**src/rtl/prog_loader_pkg.sv**
```systemverilog
// Shared LC2K program-loader definitions: loader FSM state encoding, frame
// constants and a small helper to classify byte-accepting states.
// Optional feature macro: LOADER_CHECKSUM_EN adds the trailing-checksum state.
package prog_loader_pkg;

  // Frame header is a 16-bit big-endian word count.
  localparam int unsigned HdrLenBytes  = 2;
  localparam int unsigned BytesPerWord = 4;
  localparam int unsigned WordW        = 8 * BytesPerWord;
  localparam int unsigned ByteCntW     = $clog2(BytesPerWord);

  typedef enum logic [2:0] {
    StLenHi = 3'd0,
    StLenLo = 3'd1,
    StCheck = 3'd2,
    StWord  = 3'd3,
    StWrite = 3'd4,
`ifdef LOADER_CHECKSUM_EN
    StChk   = 3'd5,
`endif
    StDone  = 3'd6,
    StErr   = 3'd7
  } state_e;

  // State entered once the last word (or an empty header) has been consumed.
`ifdef LOADER_CHECKSUM_EN
  localparam state_e StLoaded = StChk;
`else
  localparam state_e StLoaded = StDone;
`endif

  function automatic logic is_accepting(state_e s);
    logic acc;
    acc = (s == StLenHi) || (s == StLenLo) || (s == StWord);
`ifdef LOADER_CHECKSUM_EN
    acc = acc || (s == StChk);
`endif
    return acc;
  endfunction

endpackage

```
**src/rtl/byte_packer.sv**
```systemverilog
// Assembles big-endian bytes into a 32-bit word.
// Ports:
//   clk, rst_n    clock, async active-low reset
//   clear_i       synchronous clear of the byte count
//   valid_i       a byte is being consumed this cycle
//   byte_i        byte data
//   word_o        assembled word (valid from the cycle after word_valid_o)
//   word_valid_o  pulse in the cycle the last byte of a word is consumed
module byte_packer
  import prog_loader_pkg::*;
(
  input  logic             clk,
  input  logic             rst_n,
  input  logic             clear_i,
  input  logic             valid_i,
  input  logic [7:0]       byte_i,
  output logic [WordW-1:0] word_o,
  output logic             word_valid_o
);

  logic [ByteCntW-1:0] cnt_q, cnt_d;
  logic [WordW-1:0]    shift_q, shift_d;

  always_comb begin
    cnt_d   = cnt_q;
    shift_d = shift_q;
    if (clear_i) begin
      cnt_d = '0;
    end else if (valid_i) begin
      // First byte ends up in bits 31:24 after four shifts.
      shift_d = {shift_q[WordW-9:0], byte_i};
      cnt_d   = cnt_q + 1'b1;
    end
  end

  assign word_valid_o = valid_i && !clear_i && (cnt_q == ByteCntW'(BytesPerWord - 1));
  assign word_o       = shift_q;

  always_ff @(posedge clk or negedge rst_n) begin
    if (!rst_n) begin
      cnt_q   <= '0;
      shift_q <= '0;
    end else begin
      cnt_q   <= cnt_d;
      shift_q <= shift_d;
    end
  end

endmodule

```
**src/rtl/prog_loader.sv**
```systemverilog
// Byte-stream program loader for an LC2K CPU. Receives a frame (16-bit word
// count, then big-endian 32-bit words), writes each word to instruction
// memory and releases the CPU once the whole program is in place.
// Optional feature macro: LOADER_CHECKSUM_EN -- a trailing XOR checksum byte
// over all preceding frame bytes must match before the CPU is released.
// Ports:
//   clk, rst_n          clock, async active-low reset
//   restart             synchronous abort-and-reload pulse
//   in_valid/in_data    byte stream in; consumed when in_valid && in_ready
//   in_ready            loader can take a byte
//   imem_we/addr/wdata  one-cycle instruction-memory write
//   cpu_run             program loaded successfully
//   load_err            sticky frame error (oversize or bad checksum)
module prog_loader
  import prog_loader_pkg::*;
#(
  parameter int unsigned ADDR_W    = 8,
  parameter int unsigned MAX_WORDS = 256
) (
  input  logic              clk,
  input  logic              rst_n,
  input  logic              restart,
  input  logic              in_valid,
  input  logic [7:0]        in_data,
  output logic              in_ready,
  output logic              imem_we,
  output logic [ADDR_W-1:0] imem_addr,
  output logic [31:0]       imem_wdata,
  output logic              cpu_run,
  output logic              load_err
);

  state_e            state_q, state_d;
  logic [15:0]       len_q, len_d;
  logic [15:0]       idx_q, idx_d;
  logic              in_ready_q, in_ready_d;
  logic              imem_we_q, imem_we_d;
  logic [ADDR_W-1:0] imem_addr_q, imem_addr_d;
  logic [31:0]       imem_wdata_q, imem_wdata_d;
  logic              cpu_run_q, cpu_run_d;
  logic              load_err_q, load_err_d;
`ifdef LOADER_CHECKSUM_EN
  logic [7:0]        chk_q, chk_d;
`endif

  logic              accept;
  logic              pk_valid;
  logic [WordW-1:0]  pk_word;
  logic              pk_word_valid;

  // in_ready is the registered flag, so acceptance matches what the source sees.
  assign accept   = in_valid && in_ready_q && !restart;
  assign pk_valid = accept && (state_q == StWord);

  byte_packer u_byte_packer (
    .clk          (clk),
    .rst_n        (rst_n),
    .clear_i      (restart),
    .valid_i      (pk_valid),
    .byte_i       (in_data),
    .word_o       (pk_word),
    .word_valid_o (pk_word_valid)
  );

  always_comb begin
    state_d      = state_q;
    len_d        = len_q;
    idx_d        = idx_q;
    imem_we_d    = 1'b0;
    imem_addr_d  = imem_addr_q;
    imem_wdata_d = imem_wdata_q;
`ifdef LOADER_CHECKSUM_EN
    chk_d        = chk_q;
`endif

    if (restart) begin
      state_d = StLenHi;
      len_d   = '0;
      idx_d   = '0;
`ifdef LOADER_CHECKSUM_EN
      chk_d   = '0;
`endif
    end else begin
`ifdef LOADER_CHECKSUM_EN
      if (accept && (state_q != StChk)) begin
        chk_d = chk_q ^ in_data;
      end
`endif
      unique case (state_q)
        StLenHi: begin
          if (accept) begin
            len_d[15:8] = in_data;
            state_d     = StLenLo;
          end
        end
        StLenLo: begin
          if (accept) begin
            len_d[7:0] = in_data;
            state_d    = StCheck;
          end
        end
        StCheck: begin
          if (32'(len_q) > MAX_WORDS) begin
            state_d = StErr;
          end else if (len_q == 16'd0) begin
            state_d = StLoaded;
          end else begin
            state_d = StWord;
          end
        end
        StWord: begin
          if (pk_word_valid) begin
            state_d = StWrite;
          end
        end
        StWrite: begin
          // Strobe is registered, so a restart here still cancels this write.
          imem_we_d    = 1'b1;
          imem_addr_d  = ADDR_W'(idx_q);
          imem_wdata_d = pk_word;
          if (idx_q == len_q - 16'd1) begin
            state_d = StLoaded;
          end else begin
            idx_d   = idx_q + 16'd1;
            state_d = StWord;
          end
        end
`ifdef LOADER_CHECKSUM_EN
        StChk: begin
          if (accept) begin
            state_d = (in_data == chk_q) ? StDone : StErr;
          end
        end
`endif
        StDone: state_d = StDone;
        StErr:  state_d = StErr;
        default: state_d = StErr;
      endcase
    end

    in_ready_d = is_accepting(state_d);
    cpu_run_d  = (state_d == StDone);
    load_err_d = (state_d == StErr);
  end

  always_ff @(posedge clk or negedge rst_n) begin
    if (!rst_n) begin
      state_q      <= StLenHi;
      len_q        <= '0;
      idx_q        <= '0;
      in_ready_q   <= 1'b0;
      imem_we_q    <= 1'b0;
      imem_addr_q  <= '0;
      imem_wdata_q <= '0;
      cpu_run_q    <= 1'b0;
      load_err_q   <= 1'b0;
`ifdef LOADER_CHECKSUM_EN
      chk_q        <= '0;
`endif
    end else begin
      state_q      <= state_d;
      len_q        <= len_d;
      idx_q        <= idx_d;
      in_ready_q   <= in_ready_d;
      imem_we_q    <= imem_we_d;
      imem_addr_q  <= imem_addr_d;
      imem_wdata_q <= imem_wdata_d;
      cpu_run_q    <= cpu_run_d;
      load_err_q   <= load_err_d;
`ifdef LOADER_CHECKSUM_EN
      chk_q        <= chk_d;
`endif
    end
  end

  assign in_ready   = in_ready_q;
  assign imem_we    = imem_we_q;
  assign imem_addr  = imem_addr_q;
  assign imem_wdata = imem_wdata_q;
  assign cpu_run    = cpu_run_q;
  assign load_err   = load_err_q;

endmodule

```
**config.mk**
```make
export PLATFORM = ihp-sg13g2
export DESIGN_NAME = prog_loader
export DESIGN_NICKNAME = d
export VERILOG_FILES = /design/src/rtl/prog_loader_pkg.sv /design/src/rtl/byte_packer.sv /design/src/rtl/prog_loader.sv
export SDC_FILE = /design/constraint.sdc
export NUM_CORES = 1
export LEC_CHECK = 0
export ABC_AREA = 1
export ABC_CLOCK_PERIOD_IN_PS = 2550
export BUFFER_PORTS_ARGS = -buffer_cell sg13g2_buf_2
export CAP_MARGIN = 40
export CORE_MARGIN = 20
export CORE_UTILIZATION = 30
export DETAILED_ROUTE_END_ITERATION = 16
export PLACE_DENSITY = 0.55
export SLEW_MARGIN = 20
export SYNTH_ARGS = -nofsm -noshare
export SYNTH_HDL_FRONTEND = slang
export SYNTH_HIERARCHICAL = 1
export SYNTH_SLANG_ARGS = --single-unit
```
**constraint.sdc**
```tcl
create_clock -name clk -period 2.55 [get_ports clk]
set_clock_uncertainty 0.2 [all_clocks]
set_input_delay 0.255 -clock clk [delete_from_list [all_inputs] [get_ports clk]]
set_output_delay 0.255 -clock clk [all_outputs]
set_load 0.03 [all_outputs]
```
* Yosys cells after proc, flatten, opt, wreduce, memory -nomap -nowiden *
Cells that the tools add are included.

word-level totals
  bits in registers = 113
  bits in latches = 0
  bits in writable memories = 0
  bits in read-only memories = 0
  output and inout bits = 44
  word-level logic and storage cells = 69
  memories = 0

operators by class
  $add $sub $neg = 3
  $mul = 0
  div/mod/pow operators = 0
  order comparisons = 1
  eq/ne operators = 12
  shifts and indexed selects = 0
  muxes and demuxes = 19
  bitwise logic cells = 1
  reductions and logical operators = 21

operator list
  operator                                                         count
  2-to-1 mux 16 bit                                                4
  2-to-1 mux 8 bit                                                 3
  2-to-1 mux 3 bit                                                 7
  case mux 3 bit (6 select lines)                                  1
  adder 16 x 1 -> 16 bit (second input constant)                   1
  == test 16 bit                                                   1
  greater-than comparator 16 x 9 -> 1 bit (second input constant)  1
  logical NOT 16 bit                                               1
  subtractor 16 x 1 -> 16 bit (second input constant)              1
  == test 3 bit (second input constant)                            4
  AND reduction 2 bit                                              5
  nonzero test 2 bit                                               5
  == test 3 x 2 -> 1 bit (second input constant)                   3
  == test 3 x 1 -> 1 bit (second input constant)                   2
  logical NOT 3 bit                                                2
  logical AND 1 bit                                                5
  2-to-1 mux 2 bit                                                 2
  adder 2 x 1 -> 2 bit (second input constant)                     1
  == test 2 bit (second input constant)                            1
  logical OR 1 bit                                                 2
  2-to-1 mux 1 bit                                                 2
  inequality test 2 bit (second input constant)                    1
  logical NOT 1 bit                                                1
  NOT 1 bit                                                        1

* Longest topological paths before layout *
Gate-level depths: netlist of the first run.

  depth after elaboration = 11
  mapped depth = 20

* Hierarchy *
Netlist of the first run, hierarchy kept.

by module, submodules not included
  module       times used  cells each  area an instance (um^2)  sequential area each (um^2)
  prog_loader  1           439         7237.6                   3870.1
  byte_packer  1           139         2534.7                   1665.6

* Worst setup path after synthesis of the first run *
OpenSTA, ideal clock, no wires.

  kind = register to register
  start = register len_q[1]
  end = register idx_q[6]
  setup time = 0.118 ns
  data arrival time = 1.685 ns
  data required time = 2.232 ns
  path slack = 0.547 ns
  stages on the path, launching flop included = 17
  period minus slack after synthesis = 2.003 ns
  path through = dfrbpq_1 -> nor2_2 -> nand4_1 -> nor3_2 -> nand3_1 -> nor2_2 -> nand3b_1 -> nand2_1 -> nand2_2 -> xnor2_1 -> nor2_2 -> nand2_2 -> nand2_2 -> buf_8 -> buf_8 -> nand3_1 -> nand2_1

on the way
  word-level cells in the longest chain between the ends = 4

ends and longest elaborated chain
  item                             line                text
  start: declaration               prog_loader.sv:34   logic [15:0] len_q, len_d;
  start signal: assignment         prog_loader.sv:162  len_q <= len_d;
  subtractor 16 x 1 -> 16 bit      prog_loader.sv:121  if (idx_q == len_q - 16'd1) begin
  == test 16 bit                   prog_loader.sv:121
  inequality test 2 bit (no line)  --
  AND reduction 2 bit (no line)    --
  end signal: assignment           prog_loader.sv:163  idx_q <= idx_d;
  end: declaration                 prog_loader.sv:35   logic [15:0] idx_q, idx_d;

Every way passes these cells.
A chain may end at the register's enable or synchronous reset.

* Worst setup path in the final report of the first run *
  start = register len_q[1]
  end = register idx_q[1]

Same word-level chain as after synthesis.

==> results of run 1 <==
==> repair_timing <==
action                    in CTS  in global routing
gates resized for setup        0                  0
hold endpoints to repair      30                  0
hold buffers                  10                  0
==> routing by layer <==
layer | vias to the layer above | global-route usage, % | part of all wire [%]
Metal4 | 0 | 0 | 0.55
Metal1 | 2254 | - | -
Metal5 | - | 0 | 0
Metal2 | 1796 | 11.97 | 55
Metal3 | 25 | 7.624 | 44
==> critical path, cell delays in order (launching register included) <==
cell and delay, ns:
dfrbpq_1 0.22, nor2_2 0.11, nand4_1 0.16, nor3_2 0.11, nand3_1 0.26, nor2_2 0.11, nand3b_1 0.17, nand2_1 0.08
nand2_2 0.06, xnor2_1 0.09, nor2_2 0.05, nand2_2 0.04, nand2_2 0.11, nand2_2 0.05, buf_1 0.20, nand2_1 0.09
nand2_1 0.04
==> worst max-delay path by stage <==
stage / from / endpoint / slack [ns]
final: len_q[1] / idx_q[1] / 0.30
after global routing: len_q[1] / idx_q[9] / 0.05
after CTS: len_q[1] / idx_q[13] / 0.29
after detailed placement: len_q[1] / idx_q[13] / 0.31
after global placement: len_q[1] / idx_q[1] / 0.35
after floorplan: len_q[1] / idx_q[6] / 0.55
==> cell type report <==
type	instances	area, µm²	area share [%]
sequential	113	5536	45.94
multi-input combinational	376	3531	29.30
clock buffer	49	1504	12.48
clock inverter	15	81.65	0.6776
inverter	69	375.6	3.117
timing repair buffer	113	1022	8.478
==> through the flow <==
stage | util, % | hold WS (ns) | total power [µW]
floorplan | - | 0.07648 | 4365
global placement | 32.21 | 0.08833 | 4791
detailed placement | 32.21 | 0.08871 | 4814
CTS | 37.68 | 0.08114 | 7451
global route | 37.68 | 0.08782 | 7737
finish | 37.68 | 0.09438 | 7380
==> cells in the mapped netlist, drive strengths merged <==
cell type	count	area (µm²)
buf	20	330.2
nand3b	2	25.40
nand3	31	281.2
xnor2	12	174.2
a21oi	24	217.7
nor3	18	177.8
dfrbpq	113	5536
nor2	63	479.0
o21ai	39	353.8
nand2b	3	27.22
and3	1	12.70
and2	2	18.14
mux2	33	598.8
nor4	3	32.66
nand2	135	1031
nand4	3	32.66
inv	69	375.6
nor2b	6	54.43
xor2	1	14.52
==> power by group <==
| part | internal, µW | switching (µW) |
|---|---|---|
| sequential | 3160 | 216 |
| combinational | 586 | 827 |
| clock | 1870 | 722 |
==> state kept, by name (all words and copies together) (netlist names), 2 cells and up <==
name and count:
imem_wdata 32, u_byte_packer/word_o 32, idx_q 16, len_q 16
imem_addr 8, state_q 3, u_byte_packer/cnt_q 2
==> logic make-up (layout without fill, tap and decap cells) <==
group,count (synthesis),after routing
AO/OA/AOI/OAI,63,63
XOR/XNOR,13,13
buffers and inverters,89,246
flip-flops,113,113
multiplexers,33,33
AND/OR/NAND/NOR,267,267
==> flow_metrics.tcl, run 1 <==
set metrics [dict create \
    status "finished with violations" \
    violations "fanout limit" \
    drv_cap 0 \
    slew_violations 0 \
    max_freq_ghz 0.4451 \
    synth-seq-area-share_pct 56.65 \
    vias_per_cell 5.544 \
    detail_route.wl_per_cell_um 22.68 \
    cts_buffers 49 \
    drive_above_1_share_pct 17.55 \
    r2r_start "len_q[1]" \
    grt_pass1_vias 4389 \
    crit_path_max_fanout 8 \
    wl_metal2_mm 9.195 \
    core_area_um2 31980 \
    grt_remaining_overflow 0 \
    synth_compound_area_share_pct 5.848 \
    wl_mm 16.67 \
    antenna_found_initial 0 \
    p_per_area_nw_per_um2 612.5 \
    ir_drop_v 0.01255 \
    synthXorXnorAreaFrac_pct 1.931 \
    holdPathEnd "u_byte_packer/cnt_q[0]" \
    setup_slack_ns 0.3036 \
    synth_simple_gate_area_share_pct 22.22 \
    synth_fp_nets 590 \
    grt_max_degree 17 \
    syn_area_per_cell_um2 16.91 \
    syn_inst 578 \
    clock_sinks 113 \
    ys_types 24 \
    drv_fanout 1 \
    finalNonFillerCells 735 \
    cp.arrival_ns 2.29 \
    taps 0 \
    dr.pass1.iters 4 \
    worstSetupEndpointType "flip-flop" \
    antennaDiodeCount 0 \
    routed-wl-metal3_mm 7.381 \
    htree_levels 5 \
    finalSetupViolations 0 \
    drc_errors 0 \
    worst_setup_path_start_kind "flip-flop" \
    vias 4075 \
    synth_comb_area_leader "simple AND/OR/NAND/NOR gates" \
    rsz0062_at_grt "no" \
    fin_setup_tns_ns 0 \
    hp-class "input port to flip-flop" \
    r2r_slack_ns 0.30 \
    dp_cells 661 \
    fin_crit_ns 2.246 \
    p_leak_uw 1.327 \
    cts_buffer_depth 3 \
    hold_path_depth 7 \
    ys_warn_count 4 \
    detailedPlace.worstSlack_ns 0.3108 \
    final_common_cell "nand2_1" \
    die_w_um 220.5 \
    portBuffers 55 \
    clk_pin_slew_ns 0.02 \
    route.metal4.wl_um 91 \
    gp_congestion 0.4727 \
    cts-root-buf "buf_8" \
    maxSlewHeadroom_pct 86.03 \
    r2r_end "idx_q[1]" \
    min_period_over_period_pct 88.10 \
    final_cell_mix "nand2_1 (121), dfrbpq_1 (113), inv_1 (84), nor2_1 (57), buf_2 (57)" \
    fp.dieH_um 220.5 \
    required_ns 2.59 \
    cts_setup_buffers 0 \
    stdcell_area_um2 12050 \
    hold_path.startpoint "in_valid" \
    place_area_um2 10300 \
    initial_core_util_pct 30.56 \
    grt_first_pass_wirelength_mm 26.97 \
    syn_to_final_growth_pct 23.30 \
    cts_tree "done" \
    synth_mux_area_share_pct 6.127 \
    fillers 1989 \
    syn-cell-area_um2 9772 \
    initialDrtViolationCount 135 \
    die_area_um2 48610 \
    fin_nets 734 \
    grt_usage_pct 4.779 \
    ioPinCount 56 \
    final_hold_viol_count 0 \
    num_rows 47 \
    worstSkewPairLatency_ns 0.37 \
    hpwlAfterDp_mm 12.45 \
    ant_nets 0 \
    worst_slew_pin_slew_ns 0.3504 \
    crit_type "flip-flop to flip-flop" \
    r2r_cells 16 \
    synth_seq_cells 113 \
]
(Power assumes the default switching activity.)
==> run 2, diff against run 1 <==
Settings changed: ABC_AREA 1 to not set, SYNTH_HIERARCHICAL 1 to not set.
==> run 2 against run 1 <==
Compared with the run above: the run still ends with fanout limit unresolved; critical path type unchanged; sequential power is 26% lower; non-clock buffer count decreased by 2; clock power barely moved; core utilization increased by 0.69 points; design area down 1.1%; wire length grew 4.0%; total power is 29% lower; worst hold slack got worse by 0.012 ns; final cell count decreased by 17%; critical path depth down 7; register-to-register slack better by 0.09 ns.
==> flow_metrics.tcl, run 2 <==
set metrics [dict create \
    synth_ff_type "dfrbpq_1" \
    rsz0062_at_grt "no" \
    ctsResizeCount 0 \
    hp-class "flip-flop to flip-flop" \
    wl_mm 17.34 \
    vias_per_cell 6.070 \
    crit_type "flip-flop to flip-flop" \
    final_cell_mix "dfrbpq_1 (113), mux2_1 (85), buf_2 (57), nand2_1 (48), buf_1 (44)" \
    slowest_delay_ns 0.32 \
    syn-cell-area_um2 9622 \
    clock_sinks 113 \
    syn_area_per_cell_um2 20.47 \
    worstSetupEndpointType "flip-flop" \
    drv_fanout 1 \
    drive_above_1_share_pct 19.74 \
    drc_errors 0 \
    ys_warn_count 1 \
    synth_fp_nets 482 \
    synth_seq_cells 113 \
    crit_path_top_delay_cell "nor4_2" \
    worstSkewPairLatency_ns 0.37 \
    crit_path_max_fanout 8 \
    antennaDiodeCount 0 \
    syn_inst 470 \
    fin_setup_tns_ns 0 \
    vias 3721 \
    synthTopCellsByCount "dfrbpq_1 (113), mux2_1 (85), nand2_1 (48)" \
    critPathTopFamily "simple AND/OR/NAND/NOR gates" \
    seq_power_share_pct 47.1 \
    ant_nets 0 \
    grt_pass1_vias 4063 \
    p_int_uw 4407 \
    seqCellArea_um2 5536 \
    die_area_um2 48000 \
    antenna_found_initial 0 \
    yosys-top-cells-area "dfrbpq_1 (58%), mux2_1 (16%), nand2_1 (3.6%)" \
    grt_max_degree 17 \
    cp.arrival_ns 2.20 \
    synth-seq-area-share_pct 57.53 \
    setup_slack_ns 0.3938 \
    critPathBufInv 1 \
    yosysTopAreaCellShare_pct 57.53 \
    dr.pass1.iters 4 \
    core_area_um2 31050 \
    hpwlAfterDp_mm 12.64 \
    ys_types 36 \
    fp.dieH_um 219.1 \
    fillers 1901 \
    gp_congestion 0.4828 \
    pwr-share-comb_pct 3.5 \
    fin_crit_ns 2.156 \
    cts_tree "done" \
    ioPinCount 56 \
    max_freq_ghz 0.4638 \
    ir_drop_v 0.004288 \
    cts_buffers 49 \
    fin_nets 612 \
    final_util_pct 38.37 \
    initialDrtViolationCount 148 \
    p_leak_uw 1.279 \
    crit_top_cell "nor4_2" \
    switching_share_pct 16.14 \
    power_uw 5257 \
    yosysTopAreaCell "dfrbpq_1" \
    status "finished with violations" \
    cts-root-buf "buf_8" \
    grt_first_pass_wirelength_mm 27.71 \
    required_ns 2.60 \
    violations "fanout limit" \
    finalSetupViolations 0 \
    crit_chain "nor4_2, and3_1, a21oi_2, nor4_2, and4_2, and2_2, buf_1, nor3_1, mux2_1" \
    detailedPlace.worstSlack_ns 0.3836 \
    num_rows 46 \
    synth_most_common_cell "dfrbpq_1" \
    p_switching_uw 848.7 \
    grt_remaining_overflow 0 \
    detail_route.wl_per_cell_um 28.29 \
    htree_levels 5 \
    cts_buffer_depth 3 \
    clockPowerShare_pct 49.3 \
    maxSlewHeadroom_pct 78.77 \
    die_w_um 219.1 \
    syn_to_final_growth_pct 23.82 \
    slew_violations 0 \
    portBuffers 55 \
    drv_cap 0 \
    taps 0 \
    final_common_cell "dfrbpq_1" \
    initial_core_util_pct 30.99 \
    multi_input_area_um2 3694 \
    min_period_over_period_pct 84.56 \
    p_per_area_nw_per_um2 441.3 \
    clk_pin_slew_ns 0.02 \
    worst_setup_path_start_kind "flip-flop" \
    worst_slew_pin_slew_ns 0.5324 \
    grt_usage_pct 5.034 \
    final_hold_viol_count 0 \
]
run 2: cell count changes in the layout (fill, tap and decap cells not counted), moves of 21 or more:
cell and change:
nand2_1 -73, mux2_1 +52, inv_1 -51, o21ai_1 -28, nand3_1 -23, nor2_1 -21
run 2: cell type report:
cell class,instances,share of cell area (%)
Sequential cell,113,46.47
Multi-Input combinational cell,307,31.01
Clock buffer,49,12.63
Timing Repair Buffer,111,8.392
Inverter,18,0.8224
Clock inverter,15,0.6853
run 2: per-stage QoR:
step	hold slack, ns	cell area (µm²)	instances
final	0.08246	11910	613
after global routing	0.08302	11910	613
after CTS	0.08953	11910	613
after detailed placement	0.08261	10160	539
after global placement	0.08208	10160	539
after floorplan	0.08549	9622	470
run 2: final timing paths:
check                        startpoint             to  slack, ns  depth (start not counted)
max reg2reg                    len_q[1]      idx_q[11]       0.39                          9
max                            len_q[1]      idx_q[11]       0.39                          9
min in group asynchronous         rst_n  imem_wdata[1]       0.30                          2
min reg2reg                imem_addr[7]   imem_addr[7]       0.08                          2
max in group asynchronous         rst_n       idx_q[7]       1.13                          5
min                        imem_addr[7]   imem_addr[7]       0.08                          2
run 2: power by group through the flow:
stage          Combinational, µW  Clock, µW  Sequential, µW
5_1_grt                      206       2720            2480
3_3_place_gp                 171          0            2500
3_5_place_dp                 175          0            2500
4_1_cts                      186       2620            2480
2_1_floorplan                117          0            2490
6_report                     185       2590            2480
run 2: worst register-to-register path: stages, from the launching register on:
cell and delay [ns]:
dfrbpq_1 0.21, nor4_2 0.32, and3_1 0.28, a21oi_2 0.09
nor4_2 0.13, and4_2 0.22, and2_2 0.14, buf_1 0.21
nor3_1 0.11, mux2_1 0.14
run 2: kinds of logic after synthesis:
logic type | share of synthesized area (%)
AOI/OAI and AO/OA | 4.619
xor gates and xnor gates | 2.112
buffers and inverters | 4.073
DFF | 57.53
muxes | 16.03
and+or+nand+nor | 15.63
run 2: routing by layer:
| metal | up-vias | track usage [%] | routed length (µm) |
|---|---|---|---|
| Metal1 | 1988 | - | - |
| Metal2 | 1686 | 12.54 | 9421 |
| Metal3 | 47 | 8.027 | 7618 |
| Metal4 | 0 | 0.07347 | 300 |
| Metal5 | - | 0 | 0 |
run 2: timing repair:
item,4_1_cts,5_1_grt
setup buffers,0,0
hold endpoints to repair,31,0
hold buffers,10,0
==> run 3, diff against run 2 <==
Settings changed: ABC_CLOCK_PERIOD_IN_PS 2550 to 1700, PLACE_DENSITY 0.55 to 0.57.
Clock period 2.55 ns to 1.7 ns, I/O delays scaled along.
==> run 3 against run 2 <==
Compared with the run above: the run ends with fanout limit, setup timing unresolved; combinational power rose by 79%; via count grew 5.7%; worst setup slack lost 0.49 ns; register-to-register slack got worse by 0.49 ns; sequential share of layout area fell by 2.3 points; worst hold slack improved by 0.0020 ns; core utilization grew 2.0 points; final cell count is 9.5% higher; clock power is 50% higher; non-clock buffer count rose by 58; total power increased by 51%; clock-buffer cell count unchanged; largest cell class unchanged; highest routed layer unchanged.
==> flow_metrics.tcl, run 3 (synthesis results as in run 2) <==
set metrics [dict create \
    drive_above_1_share_pct 22.80 \
    clock_sinks 113 \
    drv_fanout 1 \
    taps 0 \
    grt_pass1_vias 4175 \
    clk_pin_slew_ns 0.02 \
    setup_slack_ns -0.09330 \
    antenna_found_initial 0 \
    final_hold_viol_count 0 \
    hp-class "flip-flop to flip-flop" \
    required_ns 1.75 \
    vias_per_cell 5.861 \
    hpwlAfterDp_mm 13.76 \
    cp.arrival_ns 1.84 \
    die_w_um 219.1 \
    crit_type "flip-flop to flip-flop" \
    drc_errors 0 \
    initial_core_util_pct 30.99 \
    fin_nets 670 \
    seqCellArea_um2 5541 \
    slew_violations 0 \
    core_area_um2 31050 \
    portBuffers 55 \
    crit_chain "buf_1, xor2_1, mux2_1, a21oi_1, nor4_2, and4_2, and2_2, buf_1, nor4_2, mux2_1" \
    slowest_delay_ns 0.19 \
    maxSlewHeadroom_pct 90.66 \
    critPathTopFamily "simple AND/OR/NAND/NOR gates" \
    detailedPlace.worstSlack_ns -0.1590 \
    ant_nets 0 \
    cts_buffers 49 \
    place_area_um2 10680 \
    whs_ns 0.08446 \
    num_rows 46 \
    finalSetupViolations 21 \
    fin_crit_ns 1.793 \
    p_leak_uw 1.243 \
    min_period_over_period_pct 105.5 \
    crit_path_max_fanout 7 \
    critPathBufInv 2 \
    final_common_cell "dfrbpq_1" \
    power_uw 7943 \
    vias 3933 \
    fp.dieH_um 219.1 \
    p_per_area_nw_per_um2 633.8 \
    final_cell_mix "dfrbpq_1 (110), buf_1 (87), mux2_1 (85), buf_2 (65), nand2_1 (47)" \
    grt_first_pass_wirelength_mm 28.45 \
    cts_tree "done" \
    rsz0062_at_grt "yes" \
    fillers 1886 \
    antennaDiodeCount 0 \
    syn_to_final_growth_pct 30.27 \
    worstSetupEndpointType "flip-flop" \
    worst_slew_pin_slew_ns 0.2342 \
    violations "fanout limit, setup timing" \
    multi_input_area_um2 3769 \
    cts_buffer_depth 3 \
    max_freq_ghz 0.5576 \
    grt_usage_pct 5.155 \
    initialDrtViolationCount 146 \
    worst_setup_path_start_kind "flip-flop" \
    wl_mm 18.24 \
    grt_max_degree 17 \
    detail_route.wl_per_cell_um 27.18 \
    ioPinCount 56 \
    die_area_um2 48000 \
    worstSkewPairLatency_ns 0.36 \
    stdcell_area_um2 12530 \
    grt_remaining_overflow 0 \
    htree_levels 5 \
    status "finished with violations" \
    drv_cap 0 \
    crit_path_top_delay_cell "mux2_1" \
    cts-root-buf "buf_8" \
    gp_congestion 0.4793 \
    ir_drop_v 0.02256 \
    dr.pass1.iters 4 \
]
run 3: cell types whose count changed in the layout (fill, tap and decap cells not counted), moves of 2 or more:
| cell | previous run | this run |
|---|---|---|
| nor2_1 | 36 | 33 |
| nor2b_2 | 1 | 4 |
| nor2b_1 | 13 | 10 |
| buf_1 | 44 | 87 |
| nor3_2 | 5 | 8 |
| dfrbpq_1 | 113 | 110 |
| buf_8 | 33 | 39 |
| nor4_2 | 4 | 6 |
| buf_2 | 57 | 65 |
| nor4_1 | 3 | 1 |
| dfrbpq_2 | 0 | 3 |
| nor3_1 | 8 | 5 |
| nor2_2 | 0 | 3 |
run 3: area by class of cell:
| cell class | instances | area share, % |
|---|---|---|
| clock buffers | 49 | 12.00 |
| clock inverters | 15 | 0.6514 |
| inverters | 18 | 0.7817 |
| multi-input cells | 307 | 30.07 |
| flip-flops and latches | 113 | 44.21 |
| repair buffers | 169 | 12.29 |
run 3: through the flow:
step | TNS, ns | utilization (%) | cells
after floorplan | -0.7119 | - | 470
after global placement | -1.284 | 34.39 | 591
after detailed placement | -1.940 | 34.39 | 591
after CTS | -1.119 | 40.26 | 669
after global routing | -2.801 | 40.37 | 671
final | -1.175 | 40.37 | 671
run 3: repair_timing:
action                                  in CTS  in global routing
setup buffers                                4                  2
endpoints found under the setup margin      21                 23
pin swaps                                    9                  1
endpoints found under the hold margin       27                  0
hold buffers                                10                  0
gates resized for setup                      7                  4
run 3: per-layer routing:
layer / wire, µm / track usage (%)
Metal2: 10230 / 13.21
Metal3: 7740 / 7.991
Metal4: 274 / 0
Metal5: 0 / 0
run 3: worst paths after layout:
check | from | end | cells after the start | slack (ns)
max reg2reg | len_q[3] | idx_q[15] | 10 | -0.09
min | imem_addr[7] | imem_addr[7] | 2 | 0.08
max | len_q[3] | idx_q[15] | 10 | -0.09
min reg2reg | imem_addr[7] | imem_addr[7] | 2 | 0.08
max in group asynchronous | rst_n | len_q[0] | 5 | 0.54
min in group asynchronous | rst_n | u_byte_packer.word_o[22] | 2 | 0.23
run 3: where the power goes:
group	switching [µW]	internal (µW)	total [µW]
Combinational	179	153	332
Clock	1080	2810	3890
Sequential	34.3	3680	3720
Total	1300	6640	7940
run 3: tightest hold or removal path, stage by stage, from the launching register on:
cell	delay (ns)
dfrbpq_1	0.18
nand2_1	0.04
o21ai_1	0.04
